<file path="config.mk">
export PLATFORM = ihp-sg13g2
export DESIGN_NAME = uart_rx_os_flat
export DESIGN_NICKNAME = d
export VERILOG_FILES = /design/src/rtl/uart_rx_os_if.sv /design/src/rtl/uart_rx_os.sv /design/src/flat_wrapper.sv
export SDC_FILE = /design/constraint.sdc
export NUM_CORES = 1
export LEC_CHECK = 0
export BUFFER_PORTS_ARGS = -buffer_cell sg13g2_buf_2
export CAP_MARGIN = 0
export CORE_ASPECT_RATIO = 1.2
export CORE_MARGIN = 24
export CORE_UTILIZATION = 50
export DETAILED_ROUTE_END_ITERATION = 16
export HOLD_SLACK_MARGIN = 0.05
export PLACE_DENSITY = 0.71
export SYNTH_ARGS = -nofsm -noshare
export SYNTH_HDL_FRONTEND = slang
export SYNTH_SLANG_ARGS = --single-unit
</file>
<file path="constraint.sdc">
create_clock -name clk -period 2 [get_ports clk]
set_input_delay 0.3 -clock clk [delete_from_list [all_inputs] [get_ports clk]]
set_output_delay 0.3 -clock clk [all_outputs]
set_load 0.02 [all_outputs]
</file>
<file path="src/rtl/uart_rx_os_if.sv">
// Host-side receive handshake of uart_rx_os: received word, valid/ack pair and error flags.
interface uart_rx_os_if #(
    parameter int DATA_BITS = 8
);
    logic [DATA_BITS-1:0] rx_data;
    logic                 rx_valid;
    logic                 rx_ack;
    logic                 frame_err;
    logic                 parity_err;
    logic                 overrun_err;

    modport master (
        output rx_data,
        output rx_valid,
        output frame_err,
        output parity_err,
        output overrun_err,
        input  rx_ack
    );

    modport slave (
        input  rx_data,
        input  rx_valid,
        input  frame_err,
        input  parity_err,
        input  overrun_err,
        output rx_ack
    );
endinterface

</file>
<file path="src/rtl/uart_rx_os.sv">
// Oversampled UART receiver: synchronises rx, validates the start bit, samples mid-bit,
// checks parity/stop and hands the word to the host through a valid/ack handshake.
module uart_rx_os #(
    parameter int DATA_BITS  = 8,
    parameter int OVERSAMPLE = 16,
    parameter int PARITY     = 0
) (
    input  logic           clk,
    input  logic           rst,
    input  logic           tick,
    input  logic           rx,
    uart_rx_os_if.master   host,
    output logic           busy
);
    localparam int CNT_W = $clog2(OVERSAMPLE);
    localparam int BIT_W = $clog2(DATA_BITS + 1);
    localparam logic [CNT_W-1:0] HALF_M1  = CNT_W'(OVERSAMPLE / 2 - 1);
    localparam logic [CNT_W-1:0] FULL_M1  = CNT_W'(OVERSAMPLE - 1);
    localparam logic [BIT_W-1:0] BIT_LAST = BIT_W'(DATA_BITS - 1);

    typedef enum logic [2:0] {
        S_IDLE,
        S_START,
        S_DATA,
        S_PARITY,
        S_STOP
    } state_t;

    state_t               state_q;
    logic                 sync1_q;
    logic                 rx_s_q;
    logic                 rx_s_prev_q;
    logic [CNT_W-1:0]     tcnt_q;
    logic [BIT_W-1:0]     bcnt_q;
    logic [DATA_BITS-1:0] shift_q;
    logic                 commit_q;
    logic                 fe_pend_q;
    logic                 pe_pend_q;
    logic [DATA_BITS-1:0] data_q;
    logic                 valid_q;
    logic                 ferr_q;
    logic                 perr_q;
    logic                 oerr_q;
    logic                 busy_q;
    logic                 fall_d;

    function automatic logic parity_bad(input logic [DATA_BITS-1:0] word, input logic pbit);
        logic x;
        x = (^word) ^ pbit;
        case (PARITY)
            1:       return ~x;
            2:       return x;
            default: return 1'b0;
        endcase
    endfunction

    always_ff @(posedge clk) begin
        if (!rst) begin
            sync1_q     <= 1'b1;
            rx_s_q      <= 1'b1;
            rx_s_prev_q <= 1'b1;
        end else begin
            sync1_q     <= rx;
            rx_s_q      <= sync1_q;
            rx_s_prev_q <= rx_s_q;
        end
    end

    assign fall_d = rx_s_prev_q & ~rx_s_q;

    always_ff @(posedge clk) begin
        if (!rst) begin
            state_q   <= S_IDLE;
            tcnt_q    <= '0;
            bcnt_q    <= '0;
            shift_q   <= '0;
            commit_q  <= 1'b0;
            fe_pend_q <= 1'b0;
            pe_pend_q <= 1'b0;
            data_q    <= '0;
            valid_q   <= 1'b0;
            ferr_q    <= 1'b0;
            perr_q    <= 1'b0;
            oerr_q    <= 1'b0;
            busy_q    <= 1'b0;
        end else begin
            commit_q <= 1'b0;

            // Commit takes priority over a simultaneous ack so new data is never lost.
            if (commit_q) begin
                data_q  <= shift_q;
                valid_q <= 1'b1;
                ferr_q  <= fe_pend_q;
                perr_q  <= pe_pend_q;
                oerr_q  <= valid_q & ~host.rx_ack;
            end else if (valid_q && host.rx_ack) begin
                valid_q <= 1'b0;
            end

            case (state_q)
                S_IDLE: begin
                    if (fall_d) begin
                        state_q   <= S_START;
                        busy_q    <= 1'b1;
                        tcnt_q    <= '0;
                        pe_pend_q <= 1'b0;
                    end
                end
                S_START: begin
                    if (tick) begin
                        if (tcnt_q == HALF_M1) begin
                            if (rx_s_q) begin
                                state_q <= S_IDLE;
                                busy_q  <= 1'b0;
                            end else begin
                                state_q <= S_DATA;
                                tcnt_q  <= '0;
                                bcnt_q  <= '0;
                            end
                        end else begin
                            tcnt_q <= tcnt_q + 1'b1;
                        end
                    end
                end
                S_DATA: begin
                    if (tick) begin
                        if (tcnt_q == FULL_M1) begin
                            tcnt_q  <= '0;
                            shift_q <= {rx_s_q, shift_q[DATA_BITS-1:1]};
                            if (bcnt_q == BIT_LAST) begin
                                bcnt_q  <= '0;
                                state_q <= (PARITY != 0) ? S_PARITY : S_STOP;
                            end else begin
                                bcnt_q <= bcnt_q + 1'b1;
                            end
                        end else begin
                            tcnt_q <= tcnt_q + 1'b1;
                        end
                    end
                end
                S_PARITY: begin
                    if (tick) begin
                        if (tcnt_q == FULL_M1) begin
                            tcnt_q    <= '0;
                            pe_pend_q <= parity_bad(shift_q, rx_s_q);
                            state_q   <= S_STOP;
                        end else begin
                            tcnt_q <= tcnt_q + 1'b1;
                        end
                    end
                end
                S_STOP: begin
                    // Leaving at mid stop bit re-arms edge detection for back-to-back frames.
                    if (tick) begin
                        if (tcnt_q == FULL_M1) begin
                            tcnt_q    <= '0;
                            fe_pend_q <= ~rx_s_q;
                            commit_q  <= 1'b1;
                            state_q   <= S_IDLE;
                            busy_q    <= 1'b0;
                        end else begin
                            tcnt_q <= tcnt_q + 1'b1;
                        end
                    end
                end
                default: begin
                    state_q <= S_IDLE;
                    busy_q  <= 1'b0;
                end
            endcase
        end
    end

    assign host.rx_data     = data_q;
    assign host.rx_valid    = valid_q;
    assign host.frame_err   = ferr_q;
    assign host.parity_err  = perr_q;
    assign host.overrun_err = oerr_q;
    assign busy             = busy_q;
endmodule

</file>
<file path="src/flat_wrapper.sv">
// flat-port wrapper written by rule: the top's interface ports become plain ports
module uart_rx_os_flat 
#(
    parameter int DATA_BITS  = 8,
    parameter int OVERSAMPLE = 16,
    parameter int PARITY     = 0
)
  (clk, rst, tick, rx, busy, host_rx_data, host_rx_valid, host_frame_err, host_parity_err, host_overrun_err, host_rx_ack);
  uart_rx_os_if #(.DATA_BITS(DATA_BITS)) host_i ();
  input  logic clk;
  input  logic rst;
  input  logic tick;
  input  logic rx;
  output logic busy;
  output wire logic [$bits(host_i.rx_data)-1:0] host_rx_data;
  output wire logic [$bits(host_i.rx_valid)-1:0] host_rx_valid;
  output wire logic [$bits(host_i.frame_err)-1:0] host_frame_err;
  output wire logic [$bits(host_i.parity_err)-1:0] host_parity_err;
  output wire logic [$bits(host_i.overrun_err)-1:0] host_overrun_err;
  input wire logic [$bits(host_i.rx_ack)-1:0] host_rx_ack;
  assign host_rx_data = host_i.rx_data;
  assign host_rx_valid = host_i.rx_valid;
  assign host_frame_err = host_i.frame_err;
  assign host_parity_err = host_i.parity_err;
  assign host_overrun_err = host_i.overrun_err;
  assign host_i.rx_ack = host_rx_ack;
  uart_rx_os #(.DATA_BITS(DATA_BITS), .OVERSAMPLE(OVERSAMPLE), .PARITY(PARITY)) u_core (.clk(clk), .rst(rst), .tick(tick), .rx(rx), .host(host_i), .busy(busy));
endmodule
</file>
; Yosys cells after proc, flatten, opt, wreduce, memory -nomap -nowiden
; Index checks and enable logic that the tools add are counted.
[classes]
n_addsub = 2
n_eq_ne = 21
muxes = 37
n_bitwise = 5
n_reduce_logical = 16
[ops]
columns = cell, n
row1 = 2-to-1 mux 4 bit, 11
row2 = 2-to-1 mux 3 bit, 10
row3 = "!= test 2 x 1 -> 1 bit, second input constant", 8
row4 = one-hot mux 3 bit (5 select lines), 1
row5 = one-hot mux 4 bit (3 select lines), 1
row6 = 2-to-1 mux 1 bit, 10
row7 = "!= test 2 bit, second input constant", 5
row8 = AND reduction 10 bit, 1
row9 = AND reduction 3 bit, 3
row10 = "adder 4 x 1 -> 4 bit, second input constant", 2
row11 = "equality test 4 x 3 -> 1 bit, second input constant", 2
row12 = one-hot mux 4 bit (2 select lines), 1
row13 = AND reduction 7 bit, 1
row14 = "equality test 3 x 2 -> 1 bit, second input constant", 2
row15 = AND reduction 6 bit, 1
row16 = nonzero test 2 bit, 3
row17 = AND reduction 5 bit, 1
row18 = "equality test 4 bit, second input constant", 1
row19 = one-hot mux 1 bit (4 select lines), 1
row20 = AND reduction 4 bit, 1
row21 = "equality test 3 x 1 -> 1 bit, second input constant", 1
row22 = "equality test 3 bit, second input constant", 1
row23 = zero test 3 bit, 1
row24 = "!= test 3 bit, second input constant", 1
row25 = other kinds (8), 11
[word_totals]
regBits = 38
in_bits = 5
output_inout_bits = 13
word_cells = 97

; Logic depth before layout (Yosys ltp)
; Gate-level depths: netlist of the first run.
[logic_depth]
word_depth = 5
mapped_depth = 7

; Worst setup path before layout of the first run
; OpenSTA, ideal clock, no wires.
[synth_path]
path_kind = input -> register
from = input port tick
to = register u_core.bcnt_q[1]
setup_ps = 126
arrival_time_ps = 1034
path_slack_ps = 841
cell_stages = 7
path_buffers = 2
path_cell_list = and4_1 > buf_8 > nand2_2 > nor3_2 > buf_8 > a21oi_2 > nor3_2
[synth_between]
elab_chain_cells = 2
elab_cells_between_ends = 3
cone_classes = eq/ne (2) / reduce/logical (1)
[synth_rtl]
columns = element, line_no
row1 = "start, declared", flat_wrapper.sv:12  ; input logic tick;
row2 = != test 2 bit (no line), n/a
row3 = AND reduction 6 bit (no line) *, n/a
row4 = "end signal, assigned", uart_rx_os.sv:134  ; bcnt_q <= bcnt_q + 1'b1;
row5 = "end, declared", uart_rx_os.sv:34  ; logic [BIT_W-1:0] bcnt_q;
; Mark *: on every way between the ends. The rest lies on a longest branch, timed or not.
; A chain may end at the register's enable or synchronous reset.

; Worst setup path in the final report of the first run
[layout_path]
from = register u_core.state_q[0]
to = register u_core.tcnt_q[1]
[layout_between]
elab_chain_cells = 4
elab_cells_between_ends = 13
cone_classes = eq/ne (8) / mux (1) / reduce/logical (4)
[layout_rtl]
columns = element, line_no
row1 = "start, declared", uart_rx_os.sv:29  ; state_t state_q;
row2 = "start signal, assigned", uart_rx_os.sv:132  ; state_q <= (PARITY != 0) ? S_PARITY : S_STOP;
row3 = equality test 3 x 2 -> 1 bit / equality test 3 bit (equally long branches), uart_rx_os.sv:100  ; case (state_q)
row4 = OR reduction 3 bit (no line), n/a
row5 = != test 2 x 1 -> 1 bit (no line) / nonzero test 3 bit (equally long branches), n/a
row6 = AND reduction 5 bit (no line), n/a
row7 = "end signal, assigned", uart_rx_os.sv:121  ; tcnt_q <= tcnt_q + 1'b1;
row8 = "end signal, assigned", uart_rx_os.sv:137  ; tcnt_q <= tcnt_q + 1'b1;
row9 = "end signal, assigned", uart_rx_os.sv:148  ; tcnt_q <= tcnt_q + 1'b1;
row10 = "end, declared", uart_rx_os.sv:33  ; logic [CNT_W-1:0] tcnt_q;
; Several ways; a longest one is shown, not always the timed one.

==> flow_summary.toml, run 1 <==
[outcome]
outcome = "finished, final reports clean"

[placement]
placedCellCount = 253
io_buffers = 16
pre_cts_ws_ps = 632
dpl.hpwl_um = 3890
routabilityCongestion = 0.448

[finish]
num-nets-final = 269
syn_to_final_growth_pct = 14.1
n_antenna_cell = 0
instances_no_fill = 266
drive_above_1_share = 0.117

[critical_path]
path_cells = "buf_1, or3_1, and3_1, o21ai_1, a221oi_1, nor2_1"
start_kind = "register"
crit_buf_inv = 1
critPathKind = "reg2reg"
max_stage_delay_ps = 250
critical_path.endpoint_type = "register"
r2r_slack_ps = 710
critPathRequiredTime_ps = 2090
path_delay_family = "simple AND/OR/NAND/NOR gates"
cp.arrival_ps = 1390
cp_slowest_cell = "or3_1"
worstPathMaxFanout = 8

[routing]
vias = 1401
remaining_drc_errors = 0
drtIter0Drc = 105
finalWirelength_um = 4990
firstDrtPassIters = 4
antenna_left = 0
post_drt_wl_per_cell_um = 18.8
via_per_inst = 5.27

[floorplan]
initial_core_util = 0.539
fp.dieW_um = 122
n_tap_cell = 0
core_sq_mm = 0.00615
io_pins = 18
die_y_um = 137
rows = 22
die_area_sq_mm = 0.0168

[logic_synthesis]
synth_area_leaders = "dfrbpq_1 53%, a21oi_1 7.9%, nand2b_1 7.1%"
synth_warnings = 1
yosysSeqAreaShare = 0.532
synth_flop_cell = "dfrbpq_1"
yosysMostFrequentCell = "dfrbpq_1"
syn_area_per_cell_sq_um = 16.4
ys_types = 32
synth_top_area_cell = "dfrbpq_1"
synthesis.area_sq_mm = 0.00331
synthCells = 202
netlist_top_cells_count = "36 x dfrbpq_1, 29 x a21oi_1, 26 x nand2b_1, 23 x nand2_1, 17 x nor2_1"
ys_ff_latch = 36
netlist.area_leader.share = 0.532

[cts]
postCtsResizedCells = 0
numCtsBuffers = 9
post-cts-setup-buffers = 0
clockBufferDepth = 2
clk_latency_ps = 230
ctsHoldBuffers = 0
htreeDepth = 3
ctsRootBufferMaster = "buf_4"
clk_pin_slew_ps = 40
tritoncts = "built"
clock-sinks = 36

[global_routing]
grt_max_degree = 9
grt_pass1_wl_um = 8470
grt-ovfl-total = 0
antenna_found_initial = 0
grt_pass1_vias = 1469
grt_usage = 0.0449

[worst_hold_path]
min_path_type = "in2reg"

[run]
maxCapViolCount = 0

[sta]
finalHoldViolCount = 0
period_share = 0.646
max_slew_margin = 0.917
drv_slew = 0
finalWorstSetupSlack_ps = 708
drv_fanout = 0
tns_ps = 0
finClkSkew_ps = 2.46
rsz0062_at_grt = "no"
max_freq_mhz = 774
min_period_ps = 1290
finalSetupViolations = 0
tightest_slew_ps = 207

[pwr]
p_sw_frac = 0.144
p_total_w = 0.00135
power.leakage_nw = 156
p_switching_w = 0.000194
sequentialPowerShare = 0.724
p_int_w = 0.00115
peakVddDrop_mv = 3.32
comb_power_share = 0.026
p_per_area_mw_per_mm2 = 356
power_frac_clock = 0.250
==> worst reg2reg max path, stage delays in order, from the launching register on <==
cell,delay (ps)
dfrbpq_1,200
buf_1,150
or3_1,250
and3_1,130
o21ai_1,200
a221oi_1,140
nor2_1,100
==> layout make-up <==
cell class                 instances  area [sq um]
inverter                           8          43.5
sequential                        36          1760
fill                             346          2370
multi-input combinational        143          1310
tie                               37           269
clock buffer                       9           131
clock inverter                     4          21.8
timing repair buffer              29           240
==> routing by layer <==
metal,up-vias,wire (um),global-route usage
Metal1,792,-,-
Metal2,595,2820,0.118
Metal3,14,2080,0.0660
Metal4,0,98,0
Metal5,-,0,0
==> cells in the final DEF, fill, tap and decap left out <==
cell type and count:
a21oi_1 29, inv_1 12, and3_1 2, a21oi_2 1
or3_1 1, and4_1 2, buf_4 9, and2_1 2
nor2_1 17, nand2b_2 1, nand4_1 4, nor3_2 2
buf_1 13, o21ai_1 11, xnor2_1 1, or2_1 1
buf_2 16, nor2b_1 5, nand3_1 3, tielo 1
a221oi_1 1, nand2b_1 26, nor3_1 3, or4_1 1
nand2_1 23, dfrbpq_1 36, nor4_1 2, a21o_1 2
a22oi_1 1, nand2_2 2, tiehi 36
==> cells by family after synthesis <==
logic type                count (synthesis)  synth area share
buffers and inverters                    21            0.0674
DFF                                      36             0.532
AOI/OAI and AO/OA                        45             0.129
other                                     2           0.00438
and+or+nand+nor                          97             0.262
xor gates and xnor gates                  1           0.00438
==> power groups by stage <==
stage	Sequential [W]	Combinational (W)	Clock (W)
global placement	0.000986	0.0000340	0
CTS	0.000974	0.0000342	0.000344
floorplan	0.000986	0.0000263	0
finish	0.000975	0.0000349	0.000336
detailed placement	0.000986	0.0000341	0
global route	0.000974	0.0000409	0.000372
==> final timing paths <==
kind                                        from  depth (start not counted)                             to
setup / recovery  u_core.state_q[0]$_SDFFE_PN0P_                          6  u_core.tcnt_q[1]$_SDFFE_PN0P_
setup reg to reg  u_core.state_q[0]$_SDFFE_PN0P_                          6  u_core.tcnt_q[1]$_SDFFE_PN0P_
hold reg to reg        u_core.sync1_q$_SDFF_PN1_                          1       u_core.rx_s_q$_SDFF_PN1_
hold / removal                               rst                          2       u_core.rx_s_q$_SDFF_PN1_
==> per-stage QoR <==
| step | area [sq um] | utilization | hold slack [ps] |
|---|---|---|---|
| 2_1_floorplan | 3570 | - | 250 |
| 3_3_place_gp | 3630 | 0.590 | 255 |
| 3_5_place_dp | 3630 | 0.590 | 259 |
| 4_1_cts | 3780 | 0.615 | 222 |
| 5_1_grt | 3780 | 0.615 | 219 |
| 6_report | 3780 | 0.615 | 222 |
==> flip-flops by register name, indices dropped and copies added (netlist names), 3 cells and up <==
name                 flops
u_core.shift_q           8
u_core.tcnt_q            4
u_core.state_q           3
u_core.bcnt_q            4
u_core.host.rx_data      8
Power figures use the tool's default switching activity.
==> run 2, diff against run 1 <==
ABC_AREA = 1   (was unset)
PLACE_DENSITY = 0.72   (was 0.71)
clock period = 1.2 ns   (was 2 ns; I/O delays follow)
==> flow_summary.toml, run 2 <==
[placement]
routabilityCongestion = 0.472
io_buffers = 16
placedCellCount = 258
dpl.hpwl_um = 3610

[floorplan]
rows = 22
fp.dieW_um = 120
die_area_sq_mm = 0.0160
die_y_um = 134
core_sq_mm = 0.00595
n_tap_cell = 0
initial_core_util = 0.518
io_pins = 18

[cts]
clockBufferDepth = 2
ctsHoldBuffers = 0
numCtsBuffers = 9
clock-sinks = 36
ctsRootBufferMaster = "buf_4"
htreeDepth = 3
clk_latency_ps = 230
clk_pin_slew_ps = 40
tritoncts = "built"

[outcome]
outcome = "finished, final reports clean"

[pwr]
peakVddDrop_mv = 6.18
power.leakage_nw = 153
p_per_area_mw_per_mm2 = 727

[critical_path]
critPathKind = "reg2reg"
cp-endpoint = "u_core.tcnt_q[1]$_SDFFE_PN0P_"
critPathRequiredTime_ps = 1310
cp.arrival_ps = 1210
r2r_slack_ps = 100
cp-startpoint = "u_core.state_q[2]$_SDFFE_PN0P_"
critical_path.endpoint_type = "register"
start_kind = "register"
r2r_start = "u_core.state_q[2]$_SDFFE_PN0P_"
ff2ff_path_depth = 9
r2r-end = "u_core.tcnt_q[1]$_SDFFE_PN0P_"
worstPathMaxFanout = 5

[sta]
finalHoldViolCount = 0
max_slew_margin = 0.887
tns_ps = 0
tightest_slew_ps = 284
drv_fanout = 0
finClkSkew_ps = 3.80
drv_slew = 0
max_freq_mhz = 909
finalSetupViolations = 0
period_share = 0.917
min_period_ps = 1100
rsz0062_at_grt = "no"

[logic_synthesis]
synthCells = 197
syn_area_per_cell_sq_um = 15.6
synthesis.area_sq_mm = 0.00308
ys_ff_latch = 36
synth_area_leaders = "dfrbpq_1 57%, a21oi_1 8.8%, o21ai_1 7.1%"
synth_flop_cell = "dfrbpq_1"
ys_types = 20
yosysMostFrequentCell = "dfrbpq_1"
yosysSeqAreaShare = 0.572
synth_top_area_cell = "dfrbpq_1"
netlist.area_leader.share = 0.572
synth_warnings = 1
netlist_top_cells_count = "36 x dfrbpq_1, 30 x a21oi_1, 28 x nand2_1, 24 x inv_1, 24 x o21ai_1"

[routing]
remaining_drc_errors = 0
drtIter0Drc = 51
vias = 1383
antenna_left = 0
finalWirelength_um = 4600
via_per_inst = 5.10
post_drt_wl_per_cell_um = 17.0
firstDrtPassIters = 4

[global_routing]
grt_pass1_vias = 1403
grt_pass1_wl_um = 7800
grt_usage = 0.0447
grt_max_degree = 9
antenna_found_initial = 0
grt-ovfl-total = 0

[finish]
instances_no_fill = 271
drive_above_1_share = 0.155
fillers = 329
seqCellArea_sq_mm = 0.00177
syn_to_final_growth_pct = 20.8
num-nets-final = 274
layout_commonest_cell = "tiehi"
n_antenna_cell = 0
multi_input_area_sq_mm = 0.00112
layout_common_cells = "36 x tiehi, 35 x dfrbpq_1, 29 x a21oi_1"

[run]
maxCapViolCount = 0

[worst_hold_path]
min_path_type = "in2reg"
## run 2: changes by cell type in the layout (fill, tap and decap cells not counted), sizes merged, moves of 5 or more
cell,previous run,this run
nand2b,27,5
inv,12,28
o21ai,11,24
nand2,25,33
buf,38,43
nand3,3,8
## run 2: area by class of cell
cell class,instances,share of cell area
sequential,36,0.474
multi-input combinational,127,0.300
timing repair buffer,34,0.0775
tie,37,0.0722
clock buffer,9,0.0351
inverter,24,0.0351
clock inverter,4,0.00585
## run 2: metrics by stage
stage | setup WS, ps | cell area, sq um | util | hold WS [ps] | total power [W]
detailed placement | 67.5 | 3540 | 0.595 | 264 | 0.00215
global placement | 58.0 | 3540 | 0.595 | 264 | 0.00215
finish | 99.3 | 3720 | 0.626 | 111 | 0.00271
CTS | 46.1 | 3690 | 0.621 | 108 | 0.00271
floorplan | 168 | 3330 | - | 253 | 0.00204
global route | 1.93 | 3720 | 0.626 | 114 | 0.00284
## run 2: per-layer routing
metal / up-vias / global-route usage / part of all wire / wire (um)
Metal1: 779 / - / - / -
Metal2: 582 / 0.116 / 0.55 / 2540
Metal3: 22 / 0.0686 / 0.43 / 1980
Metal4: 0 / 0 / 0.018 / 82
Metal5: - / 0 / 0 / 0
## run 2: where the power goes
part	total, W	internal, W	switching [W]
Sequential	0.00172	0.00169	0.0000283
Combinational	0.000429	0.000155	0.000274
Clock	0.000558	0.000284	0.000274
## run 2: kinds of logic (layout without fill, tap and decap cells)
group	count (synthesis)	count (layout)	synth area share
and+or+nand+nor	72	72	0.192
AOI/OAI and AO/OA	55	55	0.164
DFF	36	36	0.572
buffers and inverters	32	71	0.0671
other	2	37	0.00471
## run 2: worst min-delay path by stage
stage                                      to  cells past startpoint                 startpoint  slack [ps]
floorplan            u_core.rx_s_q$_SDFF_PN1_                      1  u_core.sync1_q$_SDFF_PN1_         250
global placement     u_core.rx_s_q$_SDFF_PN1_                      1  u_core.sync1_q$_SDFF_PN1_         260
detailed placement   u_core.rx_s_q$_SDFF_PN1_                      1  u_core.sync1_q$_SDFF_PN1_         260
CTS                 u_core.sync1_q$_SDFF_PN1_                      2                         rx         110
global route        u_core.sync1_q$_SDFF_PN1_                      2                         rx         110
finish              u_core.sync1_q$_SDFF_PN1_                      2                         rx         110
## run 2: critical path, stage by stage (launching register included)
cell      delay, ps
dfrbpq_1        180
buf_1           100
nor3_1          120
buf_1           140
nand4_1         100
nor2b_2         120
nand2_1          70
nor2_1           60
nor2_1           60
nor2_1           30
## run 2: repair_timing
item	in CTS	in global routing
gates resized for setup	0	6
endpoints found under the setup margin	0	17
setup buffers	0	1
==> run 3, diff against run 2 <==
CORE_ASPECT_RATIO = unset   (was 1.2)
==> flow_summary.toml, run 3 (same netlist as run 2, synthesis figures left out) <==
[critical_path]
r2r_start = "u_core.tcnt_q[1]$_SDFFE_PN0P_"
r2r_slack_ps = -30
cp.arrival_ps = 1340
start_kind = "register"
critical_path.endpoint_type = "register"
ff2ff_path_depth = 10
critPathRequiredTime_ps = 1310
r2r-end = "u_core.state_q[0]$_SDFFE_PN0P_"
worstPathMaxFanout = 5
critPathKind = "reg2reg"

[worst_hold_path]
hp-start = "rx"
hold_depth = 2
hold-path-endpoint = "u_core.sync1_q$_SDFF_PN1_"
min_path_type = "in2reg"

[placement]
io_buffers = 16
routabilityCongestion = 0.491
dpl.hpwl_um = 3530
pre_cts_ws_ps = 17.0

[cts]
htreeDepth = 3
ctsRootBufferMaster = "buf_4"
clockBufferDepth = 2
tritoncts = "built"
clock-sinks = 36
ctsHoldBuffers = 0
clk_latency_ps = 220
clk_pin_slew_ps = 40
numCtsBuffers = 9

[finish]
n_antenna_cell = 0
syn_to_final_growth_pct = 22.0
layout_commonest_cell = "tiehi"
drive_above_1_share = 0.175
num-nets-final = 277
layout_common_cells = "36 x tiehi, 33 x dfrbpq_1, 28 x inv_1, 28 x a21oi_1"
fillers = 323

[sta]
period_share = 1.02
drv_fanout = 0
finalWorstSetupSlack_ps = -25.9
max_slew_margin = 0.916
min_period_ps = 1230
drv_slew = 0
tns_ps = -25.9
finalSetupViolations = 1
max_freq_mhz = 816
finalHoldViolCount = 0
rsz0062_at_grt = "yes"
finClkSkew_ps = 6.73
tightest_slew_ps = 211

[global_routing]
grt_pass1_vias = 1389
antenna_found_initial = 0
grt_usage = 0.0429
grt-ovfl-total = 0
grt_pass1_wl_um = 7670
grt_max_degree = 9

[floorplan]
n_tap_cell = 0
io_pins = 18
core_sq_mm = 0.00591
fp.dieW_um = 126
initial_core_util = 0.521
die_area_sq_mm = 0.0160
die_y_um = 126
rows = 20

[routing]
drtIter0Drc = 64
remaining_drc_errors = 0
firstDrtPassIters = 4
vias = 1424
post_drt_wl_per_cell_um = 17.6
via_per_inst = 5.20
antenna_left = 0
finalWirelength_um = 4810

[pwr]
p_per_area_mw_per_mm2 = 733
sequentialPowerShare = 0.626
p_switching_w = 0.000609
peakVddDrop_mv = 4.61
power_frac_clock = 0.203
power.leakage_nw = 148
comb_power_share = 0.172
p_int_w = 0.00215
p_sw_frac = 0.221

[run]
maxCapViolCount = 0

[outcome]
outcome = "complete, but fails checks"
violations = "negative setup slack"
## run 3: cell types whose count changed in the layout (fill, tap and decap cells not counted), sizes merged
| cell | previous run | this run |
|---|---|---|
| buf | 43 | 46 |
## run 3: power by group through the flow
stage | Combinational [W] | Sequential, W | Clock, W
after detailed placement | 0.000424 | 0.00174 | 0
after floorplan | 0.000309 | 0.00174 | 0
after global routing | 0.000533 | 0.00173 | 0.000624
after CTS | 0.000425 | 0.00172 | 0.000580
final | 0.000473 | 0.00173 | 0.000559
after global placement | 0.000414 | 0.00173 | 0
## run 3: how the worst max path moves through the flow
| stage | startpoint | endpoint | slack [ps] |
|---|---|---|---|
| after global placement | u_core.tcnt_q[1]$_SDFFE_PN0P_ | u_core.state_q[0]$_SDFFE_PN0P_ | 20 |
| after global routing | u_core.tcnt_q[0]$_SDFFE_PN0P_ | u_core.state_q[0]$_SDFFE_PN0P_ | -100 |
| final | u_core.tcnt_q[1]$_SDFFE_PN0P_ | u_core.state_q[0]$_SDFFE_PN0P_ | -30 |
| after detailed placement | u_core.tcnt_q[1]$_SDFFE_PN0P_ | u_core.state_q[0]$_SDFFE_PN0P_ | 20 |
| after CTS | u_core.tcnt_q[1]$_SDFFE_PN0P_ | u_core.state_q[0]$_SDFFE_PN0P_ | 0.5 |
| after floorplan | u_core.tcnt_q[1]$_SDFFE_PN0P_ | u_core.shift_q[5]$_SDFFE_PN0P_ | 170 |
## run 3: final cells by class
type | count | area, sq um | share of cell area
clock inverters | 4 | 21.8 | 0.00579
inverters | 24 | 131 | 0.0347
repair buffers | 37 | 303 | 0.0806
multi-input cells | 127 | 1140 | 0.302
flip-flops and latches | 36 | 1770 | 0.471
tie cells | 37 | 269 | 0.0714
clock buffers | 9 | 131 | 0.0347
## run 3: worst max-delay path: stages, from the launching register on
cell	delay, ps
dfrbpq_2	200
nand2_2	60
nor2b_2	90
nand3_1	130
buf_2	130
nand2_2	60
nand2_2	60
nor2_2	120
buf_1	100
nand3_1	80
nor2b_1	100
## run 3: through the flow
| step | hold slack (ps) | cell area (sq um) | instances | util | power [W] |
|---|---|---|---|---|---|
| 2_1_floorplan | 253 | 3330 | 232 | - | 0.00204 |
| 3_3_place_gp | 258 | 3520 | 255 | 0.594 | 0.00215 |
| 3_5_place_dp | 263 | 3520 | 255 | 0.594 | 0.00216 |
| 4_1_cts | 116 | 3670 | 268 | 0.620 | 0.00272 |
| 5_1_grt | 107 | 3760 | 274 | 0.636 | 0.00288 |
| 6_report | 123 | 3760 | 274 | 0.636 | 0.00276 |
## run 3: what timing repair did
action                                  4_1_cts  5_1_grt
gates resized for setup                       0       13
endpoints found under the setup margin        0       16
setup buffers                                 0        6
## run 3: routing by layer
layer	GRT usage	vias up	routed length [um]
Metal1	-	785	-
Metal2	0.104	613	2570
Metal3	0.0706	26	2130
Metal4	0.000881	0	111
Metal5	0	-	0
